File: src/rtl/spi_slave_pkg.sv
// Shared definitions for the SPI responder: register map, flag bit positions and
// the byte shifted out when firmware has nothing queued.
package spi_slave_pkg;

    typedef enum logic [1:0] {
        REG_CTRL   = 2'd0,
        REG_STATUS = 2'd1,
        REG_TXDATA = 2'd2,
        REG_RXDATA = 2'd3
    } reg_idx_e;

    localparam int CTRL_EN_BIT         = 0;
    localparam int CTRL_IRQ_EN_BIT     = 1;

    localparam int STATUS_RX_VALID_BIT = 0;
    localparam int STATUS_TX_VALID_BIT = 1;
    localparam int STATUS_OVR_BIT      = 2;
    localparam int STATUS_BUSY_BIT     = 3;

    localparam logic [7:0] IDLE_TX_BYTE = 8'h00;
    localparam logic [2:0] LAST_BIT     = 3'd7;

    function automatic logic [7:0] shift_in(input logic [7:0] s, input logic b);
        return {s[6:0], b};
    endfunction

endpackage

File: src/rtl/spi_slave_sync.sv
// Two-flop synchronizer for an asynchronous SPI pin, with single-cycle rise/fall
// pulses taken from a third (edge-history) register.
module spi_slave_sync #(
    parameter logic RESET_VAL = 1'b0
) (
    input  logic clk,
    input  logic reset_n,
    input  logic d,
    output logic q,
    output logic rise,
    output logic fall
);

    logic d_p0, d_p1, d_p2;

    always_ff @(posedge clk or negedge reset_n) begin
        if (!reset_n) begin
            d_p0 <= RESET_VAL;
            d_p1 <= RESET_VAL;
            d_p2 <= RESET_VAL;
        end else begin
            d_p0 <= d;
            d_p1 <= d_p0;
            d_p2 <= d_p1;
        end
    end

    assign q    = d_p1;
    assign rise = d_p1 & ~d_p2;
    assign fall = ~d_p1 & d_p2;

endmodule

File: src/rtl/spi_slave.sv
// SPI mode-0 responder for the TRSQ8 peripheral bus: one TX and one RX byte buffer.
// Optional interrupt output is built when SPI_SLAVE_IRQ_EN is defined.
module spi_slave
    import spi_slave_pkg::*;
#(
    parameter int ADDR_LSB          = 0,
    parameter int OPT_MEM_ADDR_BITS = 1
) (
    input  logic       clk,
    input  logic       reset_n,
    input  logic [7:0] addr,
    input  logic [7:0] din,
    output logic [7:0] dout,
    input  logic       wr_en,
    input  logic       rd_en,
    input  logic       sclk,
    input  logic       mosi,
    input  logic       ss_n,
    output logic       miso,
    output logic       miso_oe
`ifdef SPI_SLAVE_IRQ_EN
    ,
    output logic       irq
`endif
);

    localparam int IDX_W = OPT_MEM_ADDR_BITS + 1;

    logic [IDX_W-1:0] reg_idx;
    logic             addr_unused;
    logic             sclk_level_unused;
    logic [1:0]       mosi_edges_unused;

    logic sclk_rise, sclk_fall;
    logic ss_q, ss_rise, ss_fall;
    logic mosi_q;

    logic       en, irq_en;
    logic       rx_valid, tx_valid, ovr;
    logic [7:0] tx_buf, rx_buf, tx_shift, rx_shift;
    logic [2:0] bit_cnt;

    logic wr_ctrl, wr_status, wr_tx, rd_rx;
    logic selected, sclk_rise_sel, byte_done, rx_accept, overrun;
    logic tx_load, tx_shift_en;
    logic [7:0] ctrl_rd, status_rd;

    spi_slave_sync #(.RESET_VAL(1'b0)) u_sync_sclk (
        .clk(clk), .reset_n(reset_n), .d(sclk),
        .q(sclk_level_unused), .rise(sclk_rise), .fall(sclk_fall)
    );

    spi_slave_sync #(.RESET_VAL(1'b1)) u_sync_ss (
        .clk(clk), .reset_n(reset_n), .d(ss_n),
        .q(ss_q), .rise(ss_rise), .fall(ss_fall)
    );

    spi_slave_sync #(.RESET_VAL(1'b0)) u_sync_mosi (
        .clk(clk), .reset_n(reset_n), .d(mosi),
        .q(mosi_q), .rise(mosi_edges_unused[0]), .fall(mosi_edges_unused[1])
    );

    // Upper address bits are decoded by the bus fabric before wr_en/rd_en arrive.
    assign addr_unused = ^addr;
    assign reg_idx     = addr[ADDR_LSB+OPT_MEM_ADDR_BITS : ADDR_LSB];

    assign wr_ctrl   = wr_en && (reg_idx == IDX_W'(REG_CTRL));
    assign wr_status = wr_en && (reg_idx == IDX_W'(REG_STATUS));
    assign wr_tx     = wr_en && (reg_idx == IDX_W'(REG_TXDATA));
    assign rd_rx     = rd_en && (reg_idx == IDX_W'(REG_RXDATA));

    assign selected      = en & miso_oe & ~ss_q;
    assign sclk_rise_sel = selected & sclk_rise;
    assign byte_done     = sclk_rise_sel & (bit_cnt == LAST_BIT);
    // A read landing on the completing edge frees the buffer for the new byte.
    assign rx_accept     = ~rx_valid | rd_rx;
    assign overrun       = byte_done & ~rx_accept;
    assign tx_load       = en & (ss_fall | (selected & sclk_fall & (bit_cnt == 3'd0)));
    assign tx_shift_en   = selected & sclk_fall & (bit_cnt != 3'd0);

    assign miso = selected & tx_shift[7];

    always_ff @(posedge clk or negedge reset_n) begin
        if (!reset_n) begin
            en       <= 1'b0;
            rx_valid <= 1'b0;
            tx_valid <= 1'b0;
            ovr      <= 1'b0;
            tx_buf   <= 8'h00;
            rx_buf   <= 8'h00;
            tx_shift <= 8'h00;
            rx_shift <= 8'h00;
            bit_cnt  <= 3'd0;
            miso_oe  <= 1'b0;
        end else begin
            if (wr_ctrl)
                en <= din[CTRL_EN_BIT];

            if (wr_tx) begin
                tx_buf   <= din;
                tx_valid <= 1'b1;
            end else if (tx_load) begin
                tx_valid <= 1'b0;
            end

            if (tx_load)
                tx_shift <= tx_valid ? tx_buf : IDLE_TX_BYTE;
            else if (tx_shift_en)
                tx_shift <= {tx_shift[6:0], 1'b0};

            if (sclk_rise_sel)
                rx_shift <= shift_in(rx_shift, mosi_q);
            if (byte_done && rx_accept)
                rx_buf <= shift_in(rx_shift, mosi_q);

            if (byte_done && rx_accept)
                rx_valid <= 1'b1;
            else if (rd_rx)
                rx_valid <= 1'b0;

            if (overrun)
                ovr <= 1'b1;
            else if (wr_status && din[STATUS_OVR_BIT])
                ovr <= 1'b0;

            if (!en || ss_rise) begin
                bit_cnt <= 3'd0;
                miso_oe <= 1'b0;
            end else if (ss_fall) begin
                bit_cnt <= 3'd0;
                miso_oe <= 1'b1;
            end else if (sclk_rise_sel) begin
                bit_cnt <= bit_cnt + 3'd1;
            end
        end
    end

`ifdef SPI_SLAVE_IRQ_EN
    always_ff @(posedge clk or negedge reset_n) begin
        if (!reset_n) begin
            irq_en <= 1'b0;
            irq    <= 1'b0;
        end else begin
            if (wr_ctrl)
                irq_en <= din[CTRL_IRQ_EN_BIT];
            irq <= irq_en & en & (rx_valid | ovr);
        end
    end
`else
    assign irq_en = 1'b0;
`endif

    always_comb begin
        ctrl_rd                  = 8'h00;
        ctrl_rd[CTRL_EN_BIT]     = en;
        ctrl_rd[CTRL_IRQ_EN_BIT] = irq_en;

        status_rd                      = 8'h00;
        status_rd[STATUS_RX_VALID_BIT] = rx_valid;
        status_rd[STATUS_TX_VALID_BIT] = tx_valid;
        status_rd[STATUS_OVR_BIT]      = ovr;
        status_rd[STATUS_BUSY_BIT]     = en & ~ss_q;
    end

    always_comb begin
        dout = 8'h00;
        case (reg_idx)
            IDX_W'(REG_CTRL):   dout = ctrl_rd;
            IDX_W'(REG_STATUS): dout = status_rd;
            IDX_W'(REG_RXDATA): dout = rx_buf;
            default:            dout = 8'h00;
        endcase
    end

endmodule

File: config.mk
export PLATFORM = asap7
export DESIGN_NAME = spi_slave
export DESIGN_NICKNAME = d
export VERILOG_FILES = /design/src/rtl/spi_slave_pkg.sv /design/src/rtl/spi_slave_sync.sv /design/src/rtl/spi_slave.sv
export SDC_FILE = /design/constraint.sdc
export NUM_CORES = 1
export LEC_CHECK = 0
export ABC_AREA = 1
export BUFFER_PORTS_ARGS = -buffer_cell BUFx2_ASAP7_75t_R
export CAP_MARGIN = 20
export CORE_MARGIN = 1.2
export CORE_UTILIZATION = 40
export CORNER = TC
export DETAILED_ROUTE_END_ITERATION = 16
export SETUP_SLACK_MARGIN = 50.0
export SYNTH_ARGS = -nofsm -noshare
export SYNTH_HDL_FRONTEND = slang
export SYNTH_SLANG_ARGS = --single-unit
File: constraint.sdc
# times in ps, capacitances in fF
create_clock -name clk -period 330 [get_ports clk]
set_input_delay 33 -clock clk [delete_from_list [all_inputs] [get_ports clk]]
set_output_delay 33 -clock clk [all_outputs]
set_load 5 [all_outputs]
==> results of run 1 <==
-- through the flow --
step	total power (uW)	hold slack (ps)	std cells	utilization (%)
after floorplan	243	6.33	280	-
after global placement	259	38.4	369	47.5
after detailed placement	259	38.5	369	47.5
after CTS	342	4.02	398	50.1
after global routing	354	1.08	400	50.4
final	340	4.57	400	50.4
-- path summary, 6_finish.rpt --
check	endpoint	slack, ps	depth (start not counted)
setup / recovery	miso	60	3
hold / removal	tx_buf[7]$_DFFE_PN0P_	5	3
setup reg to reg	tx_shift[3]$_DFFE_PN0P_	66	5
hold reg to reg	u_sync_ss.q$_DFF_PN1_	44	1
max in group asynchronous	rx_buf[0]$_DFFE_PN0P_	225	3
min in group asynchronous	tx_buf[4]$_DFFE_PN0P_	5	2
-- flip-flops by register name, indices dropped and copies added, names as in the netlist --
| name | flops |
|---|---|
| tx_buf | 8 |
| u_sync_sclk.d_p2 | 1 |
| u_sync_mosi.q | 1 |
| miso_oe | 1 |
| tx_valid | 1 |
| rx_shift | 7 |
| en | 1 |
| u_sync_sclk.q | 1 |
| u_sync_mosi.d_p0 | 1 |
| u_sync_sclk.d_p0 | 1 |
| tx_shift | 8 |
| rx_valid | 1 |
| u_sync_ss.q | 1 |
| u_sync_ss.d_p2 | 1 |
| ovr | 1 |
| rx_buf | 8 |
| bit_cnt | 3 |
| u_sync_ss.d_p0 | 1 |
-- Yosys cell counts, drive strengths merged --
cell,instances
AND2,3
AND3,6
AO21,26
AO221,1
AO32,1
AOI21,3
AOI211,1
AOI22,1
BUF,6
DFFASRHQN,47
INV,34
NAND2,28
NAND3,11
NOR2,39
NOR3,2
OA21,3
OAI21,7
OAI22,4
OR2,1
OR3,8
TIEHI,1
XNOR2,1
-- power by group through the flow --
stage | Clock (uW) | Sequential, uW | Combinational [uW]
6_report | 79.5 | 176 | 84.6
5_1_grt | 86.1 | 178 | 89.9
4_1_cts | 81.8 | 177 | 84.1
3_5_place_dp | 0 | 183 | 75.5
3_3_place_gp | 0 | 183 | 75.5
2_1_floorplan | 0 | 178 | 65.3
-- per-layer routing --
metal / GRT usage, % / vias to the layer above / part of all wire (%)
M5: 1.85 / 0 / 3.6
M7: 0 / - / 0
M3: 11.3 / 93 / 53
M4: 1.82 / 21 / 6.0
M1: - / 888 / -
M2: 12.1 / 1257 / 38
M6: 0 / 0 / 0
-- worst max-delay path: stages, from the launching register on --
cell	delay, ps
DFFASRHQNx1	89
NAND3x1	44
NOR2x1	16
BUFx2	29
-- logic make-up (layout without fill, tap and decap cells) --
family                    Yosys count  after routing
and+or+nand+nor                    98             98
AOI/OAI and AO/OA                  47             47
DFF                                47             47
buffers and inverters              40             92
other                               1             47
xor gates and xnor gates            1              1
-- layout make-up --
cell class / count / area [sq um]
Multi-Input combinational cell: 146 / 15.2
Clock inverter: 2 / 0.204
Sequential cell: 47 / 17.8
Tap cell: 68 / 1.98
Timing Repair Buffer: 50 / 3.88
Fill cell: 468 / 42.5
Tie cell: 47 / 2.06
Inverter: 34 / 1.69
Clock buffer: 6 / 0.437
-- repair_timing --
item	in CTS	in global routing
gates resized for setup	0	2
hold endpoints to repair	37	0
setup endpoints to repair	10	17
pin swaps	1	2
setup buffers	3	2
hold buffers	18	0
==> impl_metrics.tcl, run 1 <==
set metrics [dict create \
    period_needed_ps 270 \
    synth_compound_area_share_pct 13.9 \
    grt_max_degree 30 \
    num_vias 2259 \
    drt_drc_violations_left 0 \
    core_sq_um 85.8 \
    cts.sinks 47 \
    yosys_warnings 1 \
    fmax_mhz 3700 \
    cts_tree "built" \
    numCtsBuffers 5 \
    grt_pass1_vias 2110 \
    synth_area_sq_um 35.3 \
    die-area_sq_um 139 \
    drv_cap 0 \
    io_pins 33 \
    start_util_pct 41.2 \
    worstHoldPathType "primary input to register" \
    antenna_cells 0 \
    setup_ws_ps 60.0 \
    dr_wl_m3_um 307 \
    cp-end-kind "primary output" \
    synth_area_leaders "DFFASRHQNx1 50%, NOR2x1 9.4%, AO21x1 6.4%" \
    synth_top_area_share_pct 50.4 \
    drive_gt1_share_pct 24.4 \
    final_cell_mix "48 x BUFx2, 47 x DFFASRHQNx1, 47 x TIEHIx1" \
    area_growth_pct 22.4 \
    io_buffers 26 \
    gp_congestion 0.503 \
    dpl.hpwl_um 425 \
    routedWlPerCell_um 1.46 \
    cp.required_ps 297 \
    synth_comb_area_leader "simple AND/OR/NAND/NOR gates" \
    synth_seq_cells 47 \
    postRouteAntennaNets 0 \
    final_common_cell "BUFx2" \
    max_slew_margin_pct 55.0 \
    start_kind "register" \
    p_switching_uw 125 \
    ir_drop_v 0.00268 \
    hold_start "din[7]" \
    power_density_mw_per_mm2 7870 \
    synth-xor-area-share_pct 0.454 \
    avgViaCountPerCell 5.65 \
    dpl_cell_area_sq_um 40.7 \
    worstPathMaxFanout 4 \
    drt-m2-wl_um 219 \
    drt_wl_total_um 584 \
    fin_crit_sh_pct 81.8 \
    power_frac_seq_pct 51.8 \
    clkSlewWorstSetupHoldPaths_ps 45 \
    yosysSeqAreaShare_pct 50.4 \
    grt.overflow.total 0 \
    worstReg2RegStart "u_sync_ss.q$_DFF_PN1_" \
    ys_types 33 \
    setup_viol 0 \
    postSynthAreaPerCell_sq_um 0.151 \
    cts-root-buf "BUFx2" \
    syn_inst 234 \
    outcome "finished, final reports clean" \
    crit_arrival_ps 237 \
    wl_m4_um 35 \
    critical_path_class "register to primary output" \
    pre_cts_ws_ps 47.7 \
    rsz0062_at_grt "false" \
    p_leak_uw 0.0276 \
    num-nets-final 354 \
    cts.path.max_buffers 2 \
    final_cell_area_sq_um 43.2 \
    switching_share_pct 36.8 \
    drt_iter0_markers 54 \
    synth_top_area_cell "DFFASRHQNx1" \
    dr.pass1.iters 2 \
    tightestPinTransition_ps 144 \
    yosys.area_share.simple_pct 28.6 \
    dieWidth_um 11.8 \
    hold_viol 0 \
    grt_pass1_wl_um 991 \
    rows 34 \
    slew_violations 0 \
    intPower_uw 215 \
    track_usage_pct 5.55 \
    die_h_um 11.8 \
    h-tree-depth 2 \
    clock_latency_ps 58 \
    startpoint "u_sync_ss.q$_DFF_PN1_" \
    fin_tns_setup_ps 0 \
    synthAdderAreaFrac_pct 0 \
    clock-skew-final_ps 6.41 \
    power_frac_comb_pct 24.9 \
    pwr-share-clk_pct 23.4 \
]
No activity file was read; power rests on OpenSTA's default activity.
==> inputs of run 2 (changes only) <==
--- a/config.mk
+++ b/config.mk
@@ -5,7 +5,7 @@
 export SDC_FILE = /design/constraint.sdc
 export NUM_CORES = 1
 export LEC_CHECK = 0
-export ABC_AREA = 1
+export ABC_AREA = 0
 export BUFFER_PORTS_ARGS = -buffer_cell BUFx2_ASAP7_75t_R
 export CAP_MARGIN = 20
 export CORE_MARGIN = 1.2
==> constraint.sdc (replaced) <==
# times in ps, capacitances in fF
create_clock -name clk -period 280 [get_ports clk]
set_input_delay 28 -clock clk [delete_from_list [all_inputs] [get_ports clk]]
set_output_delay 28 -clock clk [all_outputs]
set_load 5 [all_outputs]
==> run 2 against run 1 <==
Wire length rose by 3.1%. Core utilization grew 3.7 points. Via count decreased by 1.9%. Combinational power rose by 7.4%. Register-to-register slack lost 42 ps.
==> impl_metrics.tcl, run 2 <==
set metrics [dict create \
    grt_max_degree 31 \
    period_needed_ps 256 \
    yosysSeqAreaShare_pct 54.7 \
    dr.pass1.iters 4 \
    p_leak_uw 0.0302 \
    drt_wl_total_um 602 \
    max_slew_margin_pct 57.3 \
    ir_drop_v 0.00317 \
    synth_area_sq_um 32.6 \
    numCtsBuffers 5 \
    synth_top_area_share_pct 54.7 \
    hold_start "din[5]" \
    drt_iter0_markers 78 \
    multiInputGateArea_sq_um 12.7 \
    cp-end-kind "register" \
    utilization_pct 54.1 \
    num-nets-final 336 \
    reg2reg_setup_slack_ps 24 \
    hold_viol 0 \
    largestRegisters "rx_buf: 8 flops, tx_buf: 8 flops, tx_shift: 8 flops" \
    dpl_cell_area_sq_um 37.6 \
    yosys_warnings 1 \
    start_util_pct 42.1 \
    grt_pass1_wl_mm 1.00 \
    power_density_mw_per_mm2 9790 \
    critical_path_class "register to register" \
    rsz0062_at_grt "true" \
    endpoint "tx_shift[6]$_DFFE_PN0P_" \
    avgViaCountPerCell 5.86 \
    start_kind "register" \
    core_sq_um 77.4 \
    die-area_sq_um 131 \
    worstPathMaxFanout 7 \
    outcome "finished, final reports clean" \
    dieWidth_um 11.4 \
    yosys-top-cells-count "47 x DFFASRHQNx1, 22 x NAND2x1, 20 x INVx1, 16 x AOI21x1, 15 x AND3x1" \
    fin_crit_sh_pct 91.6 \
    area_growth_pct 28.5 \
    antenna_cells 0 \
    wl_m4_um 57 \
    setup_viol 0 \
    grt_pass1_vias 2057 \
    routedWlPerCell_um 1.59 \
    synth_top_area_cell "DFFASRHQNx1" \
    postSynthAreaPerCell_sq_um 0.158 \
    register_area_sq_um 17.8 \
    r2r_end "tx_shift[6]$_DFFE_PN0P_" \
    rows 32 \
    postRouteAntennaNets 0 \
    nFillCells 422 \
    track_usage_pct 5.75 \
    h-tree-depth 2 \
    synthArstFlopShare_pct 100 \
    drv_cap 0 \
    gp_congestion 0.557 \
    clock_latency_ps 55 \
    die_h_um 11.4 \
    drive_gt1_share_pct 33.4 \
    dpl.hpwl_um 425 \
    final_cell_area_sq_um 41.9 \
    cts_tree "built" \
    synth_area_leaders "DFFASRHQNx1 55%, NAND2x1 5.9%, AOI21x1 5.7%" \
    drt_drc_violations_left 0 \
    fmax_mhz 3900 \
    ys_types 31 \
    yosys_most_used_dff "DFFASRHQNx1" \
    worstReg2RegStart "en$_DFFE_PN0P_" \
    io_pins 33 \
    crit_arrival_ps 294 \
    r2r.worst_path.cells 5 \
    dr_wl_m3_um 280 \
    final_common_cell "BUFx2" \
    startpoint "en$_DFFE_PN0P_" \
    yosysMostFrequentCell "DFFASRHQNx1" \
    grt.overflow.total 0 \
    clkSlewWorstSetupHoldPaths_ps 40 \
    syn_inst 206 \
    worstHoldPathType "primary input to register" \
    clock-skew-final_ps 5.26 \
    tightestPinTransition_ps 137 \
    num_vias 2216 \
    cts-root-buf "BUFx2" \
    slew_violations 0 \
    cp.required_ps 318 \
    synth_seq_cells 47 \
    io_buffers 26 \
    fin_tns_setup_ps 0 \
    cts.path.max_buffers 2 \
    cts.sinks 47 \
    drt-m2-wl_um 248 \
    final_cell_mix "48 x BUFx2, 47 x DFFASRHQNx1, 47 x TIEHIx1" \
]
==> run 2: changes by cell type in the layout (fill, tap and decap cells not counted), sizes merged, moves of 9 or more <==
cell   delta
NOR2     -26
BUF      +18
AO21     -15
INV      -14
AOI21    +13
NAND3    -10
AND3      +9
==> run 2: layout make-up <==
cell class	count	share of cell area, %
multi-input combinational	124	30.4
clock buffer	8	1.88
inverter	22	2.44
timing repair buffer	66	13.4
tap	64	4.45
tie	47	4.91
sequential	47	42.5
==> run 2: routing by layer <==
layer | GRT usage [%] | part of all wire (%) | vias up
M6 | 0 | 0 | 0
M5 | 1.39 | 2.5 | 0
M2 | 14.1 | 41 | 1216
M3 | 10.6 | 47 | 125
M1 | - | - | 858
M4 | 2.12 | 9.5 | 17
M7 | 0 | 0 | -
==> run 2: worst min path at each step <==
stage,to,slack (ps),depth (start not counted)
2_1_floorplan,u_sync_ss.d_p0$_DFF_PN1_,1,0
3_3_place_gp,u_sync_sclk.d_p0$_DFF_PN0_,33,1
3_5_place_dp,u_sync_ss.d_p0$_DFF_PN1_,34,1
4_1_cts,tx_buf[1]$_DFFE_PN0P_,1,3
5_1_grt,tx_buf[5]$_DFFE_PN0P_,0.3,3
6_report,tx_buf[5]$_DFFE_PN0P_,4,3
==> run 2: stage by stage <==
stage | total power [uW] | std cells | setup slack (ps) | hold slack, ps
2_1_floorplan | 281 | 252 | 39.7 | 1.33
3_3_place_gp | 297 | 333 | 21.3 | 33.4
3_5_place_dp | 298 | 333 | 18.3 | 33.6
4_1_cts | 410 | 367 | 23.8 | 0.988
5_1_grt | 426 | 378 | 15.5 | 0.306
6_report | 410 | 378 | 23.6 | 4.42
==> run 2: cells by family after synthesis <==
kind of cell / count (synthesis) / share of synthesized area [%]
AOI/OAI and AO/OA: 45 / 15.5
buffers and inverters: 34 / 6.48
and+or+nand+nor: 77 / 22.4
xor gates and xnor gates: 1 / 0.492
DFF: 47 / 54.7
other: 1 / 0.134
adders and majority gates: 1 / 0.403
==> run 2: worst max-delay path: stages (launching register included) <==
cell and delay, ps:
DFFASRHQNx1 68, BUFx3 25, OR2x2 25, OR5x1 48, AOI211x1 39, AO32x1 34
==> run 2: where the power goes <==
group / total [uW] / internal (uW) / switching [uW]
Clock: 105 / 45.6 / 59.1
Sequential: 215 / 191 / 23.4
Combinational: 90.9 / 46.0 / 44.8
==> run 2: timing repair <==
item / CTS / global route
resized for setup: 10 / 7
setup buffers: 9 / 7
endpoints found under the setup margin: 27 / 33
endpoints found under the hold margin: 36 / 4
pin swaps: 3 / 5
hold buffers: 17 / 4
gates cloned: 0 / 0
==> inputs of run 3 (changes only) <==
--- a/config.mk
+++ b/config.mk
@@ -9,9 +9,10 @@
 export BUFFER_PORTS_ARGS = -buffer_cell BUFx2_ASAP7_75t_R
 export CAP_MARGIN = 20
 export CORE_MARGIN = 1.2
-export CORE_UTILIZATION = 40
+export CORE_UTILIZATION = 58
 export CORNER = TC
 export DETAILED_ROUTE_END_ITERATION = 16
+export PLACE_DENSITY = 0.81
 export SETUP_SLACK_MARGIN = 50.0
 export SYNTH_ARGS = -nofsm -noshare
 export SYNTH_HDL_FRONTEND = slang
==> run 3 against run 2 <==
The run now ends with hold timing unresolved. Core utilization rose by 22 points. Total power fell by 6.2%. Sequential share of layout area rose by 0.51 points. Clock power fell by 25%. Combinational power barely moved. Clock-buffer cell count fell by 2. Hold slack got worse by 4.6 ps. Final cell count fell by 2.4%. Global-route usage rose by 2.0 points. Die area fell by 25%. Non-clock buffer count rose by 2.
==> impl_metrics.tcl, run 3 (synthesis gave the netlist of run 2 again) <==
set metrics [dict create \
    reg2reg_setup_slack_ps 24 \
    setup_viol 0 \
    worstPathMaxFanout 6 \
    postRouteAntennaNets 0 \
    drv_cap 0 \
    dpl.hpwl_um 415 \
    num-nets-final 339 \
    cp.depth 6 \
    cp-end-kind "register" \
    cpLargestDelayFamily "simple AND/OR/NAND/NOR gates" \
    avgViaCountPerCell 6.17 \
    hold_viol 2 \
    r2r.worst_path.cells 6 \
    setup_ws_ps 24.1 \
    grt_pass1_wl_um 995 \
    slew_violations 0 \
    cpMostUsedCell "BUFx3" \
    pre_cts_ws_ps 22.6 \
    core_sq_um 54.3 \
    period_needed_ps 256 \
    max_slew_margin_pct 56.8 \
    grt_max_degree 26 \
    largestRegisters "rx_buf: 8 flops, tx_buf: 8 flops, tx_shift: 8 flops" \
    start_util_pct 60.0 \
    utilization_pct 76.2 \
    fmax_mhz 3910 \
    die-area_sq_um 98.0 \
    rsz0062_at_grt "true" \
    io_pins 33 \
    rows 27 \
    final_cell_mix "47 x DFFASRHQNx1, 47 x TIEHIx1, 44 x BUFx2" \
    grt.overflow.total 0 \
    fin_tns_setup_ps 0 \
    start_kind "register" \
    track_usage_pct 7.80 \
    h-tree-depth 2 \
    crit_arrival_ps 293 \
    p_leak_uw 0.0301 \
    cts.path.max_buffers 2 \
    worstHoldPathType "primary input to asynchronous set/reset pin" \
    drt_wl_total_um 608 \
    drive_gt1_share_pct 33.3 \
    clock_latency_ps 54 \
    ir_drop_v 0.00248 \
    drt_iter0_markers 38 \
    cp.required_ps 317 \
    gp_congestion 0.554 \
    holdWs_ps -0.187 \
    crit_chain "BUFx3 -> OR2x2 -> BUFx3 -> OR4x2 -> OAI21x1 -> AND3x1" \
    drt_drc_violations_left 0 \
    cp_slowest_cell "DFFASRHQNx1" \
    numCtsBuffers 5 \
    outcome "finished with violations" \
    dr_wl_m3_um 311 \
    cts-root-buf "BUFx2" \
    fin_crit_sh_pct 91.4 \
    wl_m4_um 63 \
    io_buffers 26 \
    routedWlPerCell_um 1.65 \
    cts.sinks 47 \
    violations "hold timing" \
    worst_path_largest_cell_delay_ps 68 \
    num_vias 2277 \
    drt-m2-wl_um 212 \
    clock-skew-final_ps 5.39 \
    antenna_cells 0 \
    dr.pass1.iters 4 \
    cts_tree "built" \
    power_density_mw_per_mm2 9290 \
    tightestPinTransition_ps 138 \
    die_h_um 9.90 \
    area_growth_pct 27.0 \
    dieWidth_um 9.90 \
    grt_pass1_vias 2172 \
    crit_buf_inv 2 \
    critical_path_class "register to register" \
    clkSlewWorstSetupHoldPaths_ps 39 \
]
-- run 3: changes by cell type in the layout (fill, tap and decap cells not counted), sizes merged --
cell / previous run / this run
AO21: 11 / 12
-- run 3: stage by stage --
| step | instances | instance area (sq um) | power (uW) | hold slack, ps |
|---|---|---|---|---|
| 4_1_cts | 359 | 40.5 | 381 | 0.241 |
| 3_5_place_dp | 325 | 37.5 | 297 | 33.5 |
| 2_1_floorplan | 252 | 34.8 | 281 | 1.33 |
| 6_report | 369 | 41.4 | 385 | -0.187 |
| 5_1_grt | 369 | 41.4 | 397 | -0.0540 |
| 3_3_place_gp | 325 | 37.5 | 296 | 33.4 |
-- run 3: path summary, 6_finish.rpt --
kind                                            start                      end
min                                           reset_n  rx_shift[6]$_DFFE_PN0P_
max in group asynchronous                     reset_n  u_sync_sclk.q$_DFF_PN0_
max                                    en$_DFFE_PN0P_   bit_cnt[2]$_DFFE_PN0P_
min in group clk                               din[5]    tx_buf[5]$_DFFE_PN0P_
max reg2reg                            en$_DFFE_PN0P_   bit_cnt[2]$_DFFE_PN0P_
min reg2reg                u_sync_mosi.d_p0$_DFF_PN0_  u_sync_mosi.q$_DFF_PN0_
-- run 3: layout make-up --
cell class,instances,area (sq um)
well taps,54,1.57
inverters,22,1.02
repair buffers,68,5.69
clock buffers,6,0.437
multi-input cells,125,12.8
fillers,282,12.9
tie cells,47,2.06
flip-flops and latches,47,17.8
-- run 3: what timing repair did --
action	4_1_cts	5_1_grt
pin swaps	4	7
resized for setup	10	4
hold buffers	14	3
cloned	0	1
endpoints found under the hold margin	30	3
setup endpoints to repair	27	32
setup buffers	14	6
-- run 3: where the power goes --
part           internal [uW]  switching [uW]  leakage, uW
combinational           45.8            45.2       0.0217
sequential               191            23.6      0.00803
clock                   22.0            56.9     0.000409
-- run 3: layer usage --
layer / GRT usage, % / part of all wire [%] / vias to the layer above
M7: 0 / 0 / -
M6: 0 / 0 / 0
M5: 2.18 / 3.5 / 0
M4: 2.84 / 10 / 23
M3: 15.7 / 51 / 139
M2: 17.4 / 35 / 1251
M1: - / - / 864
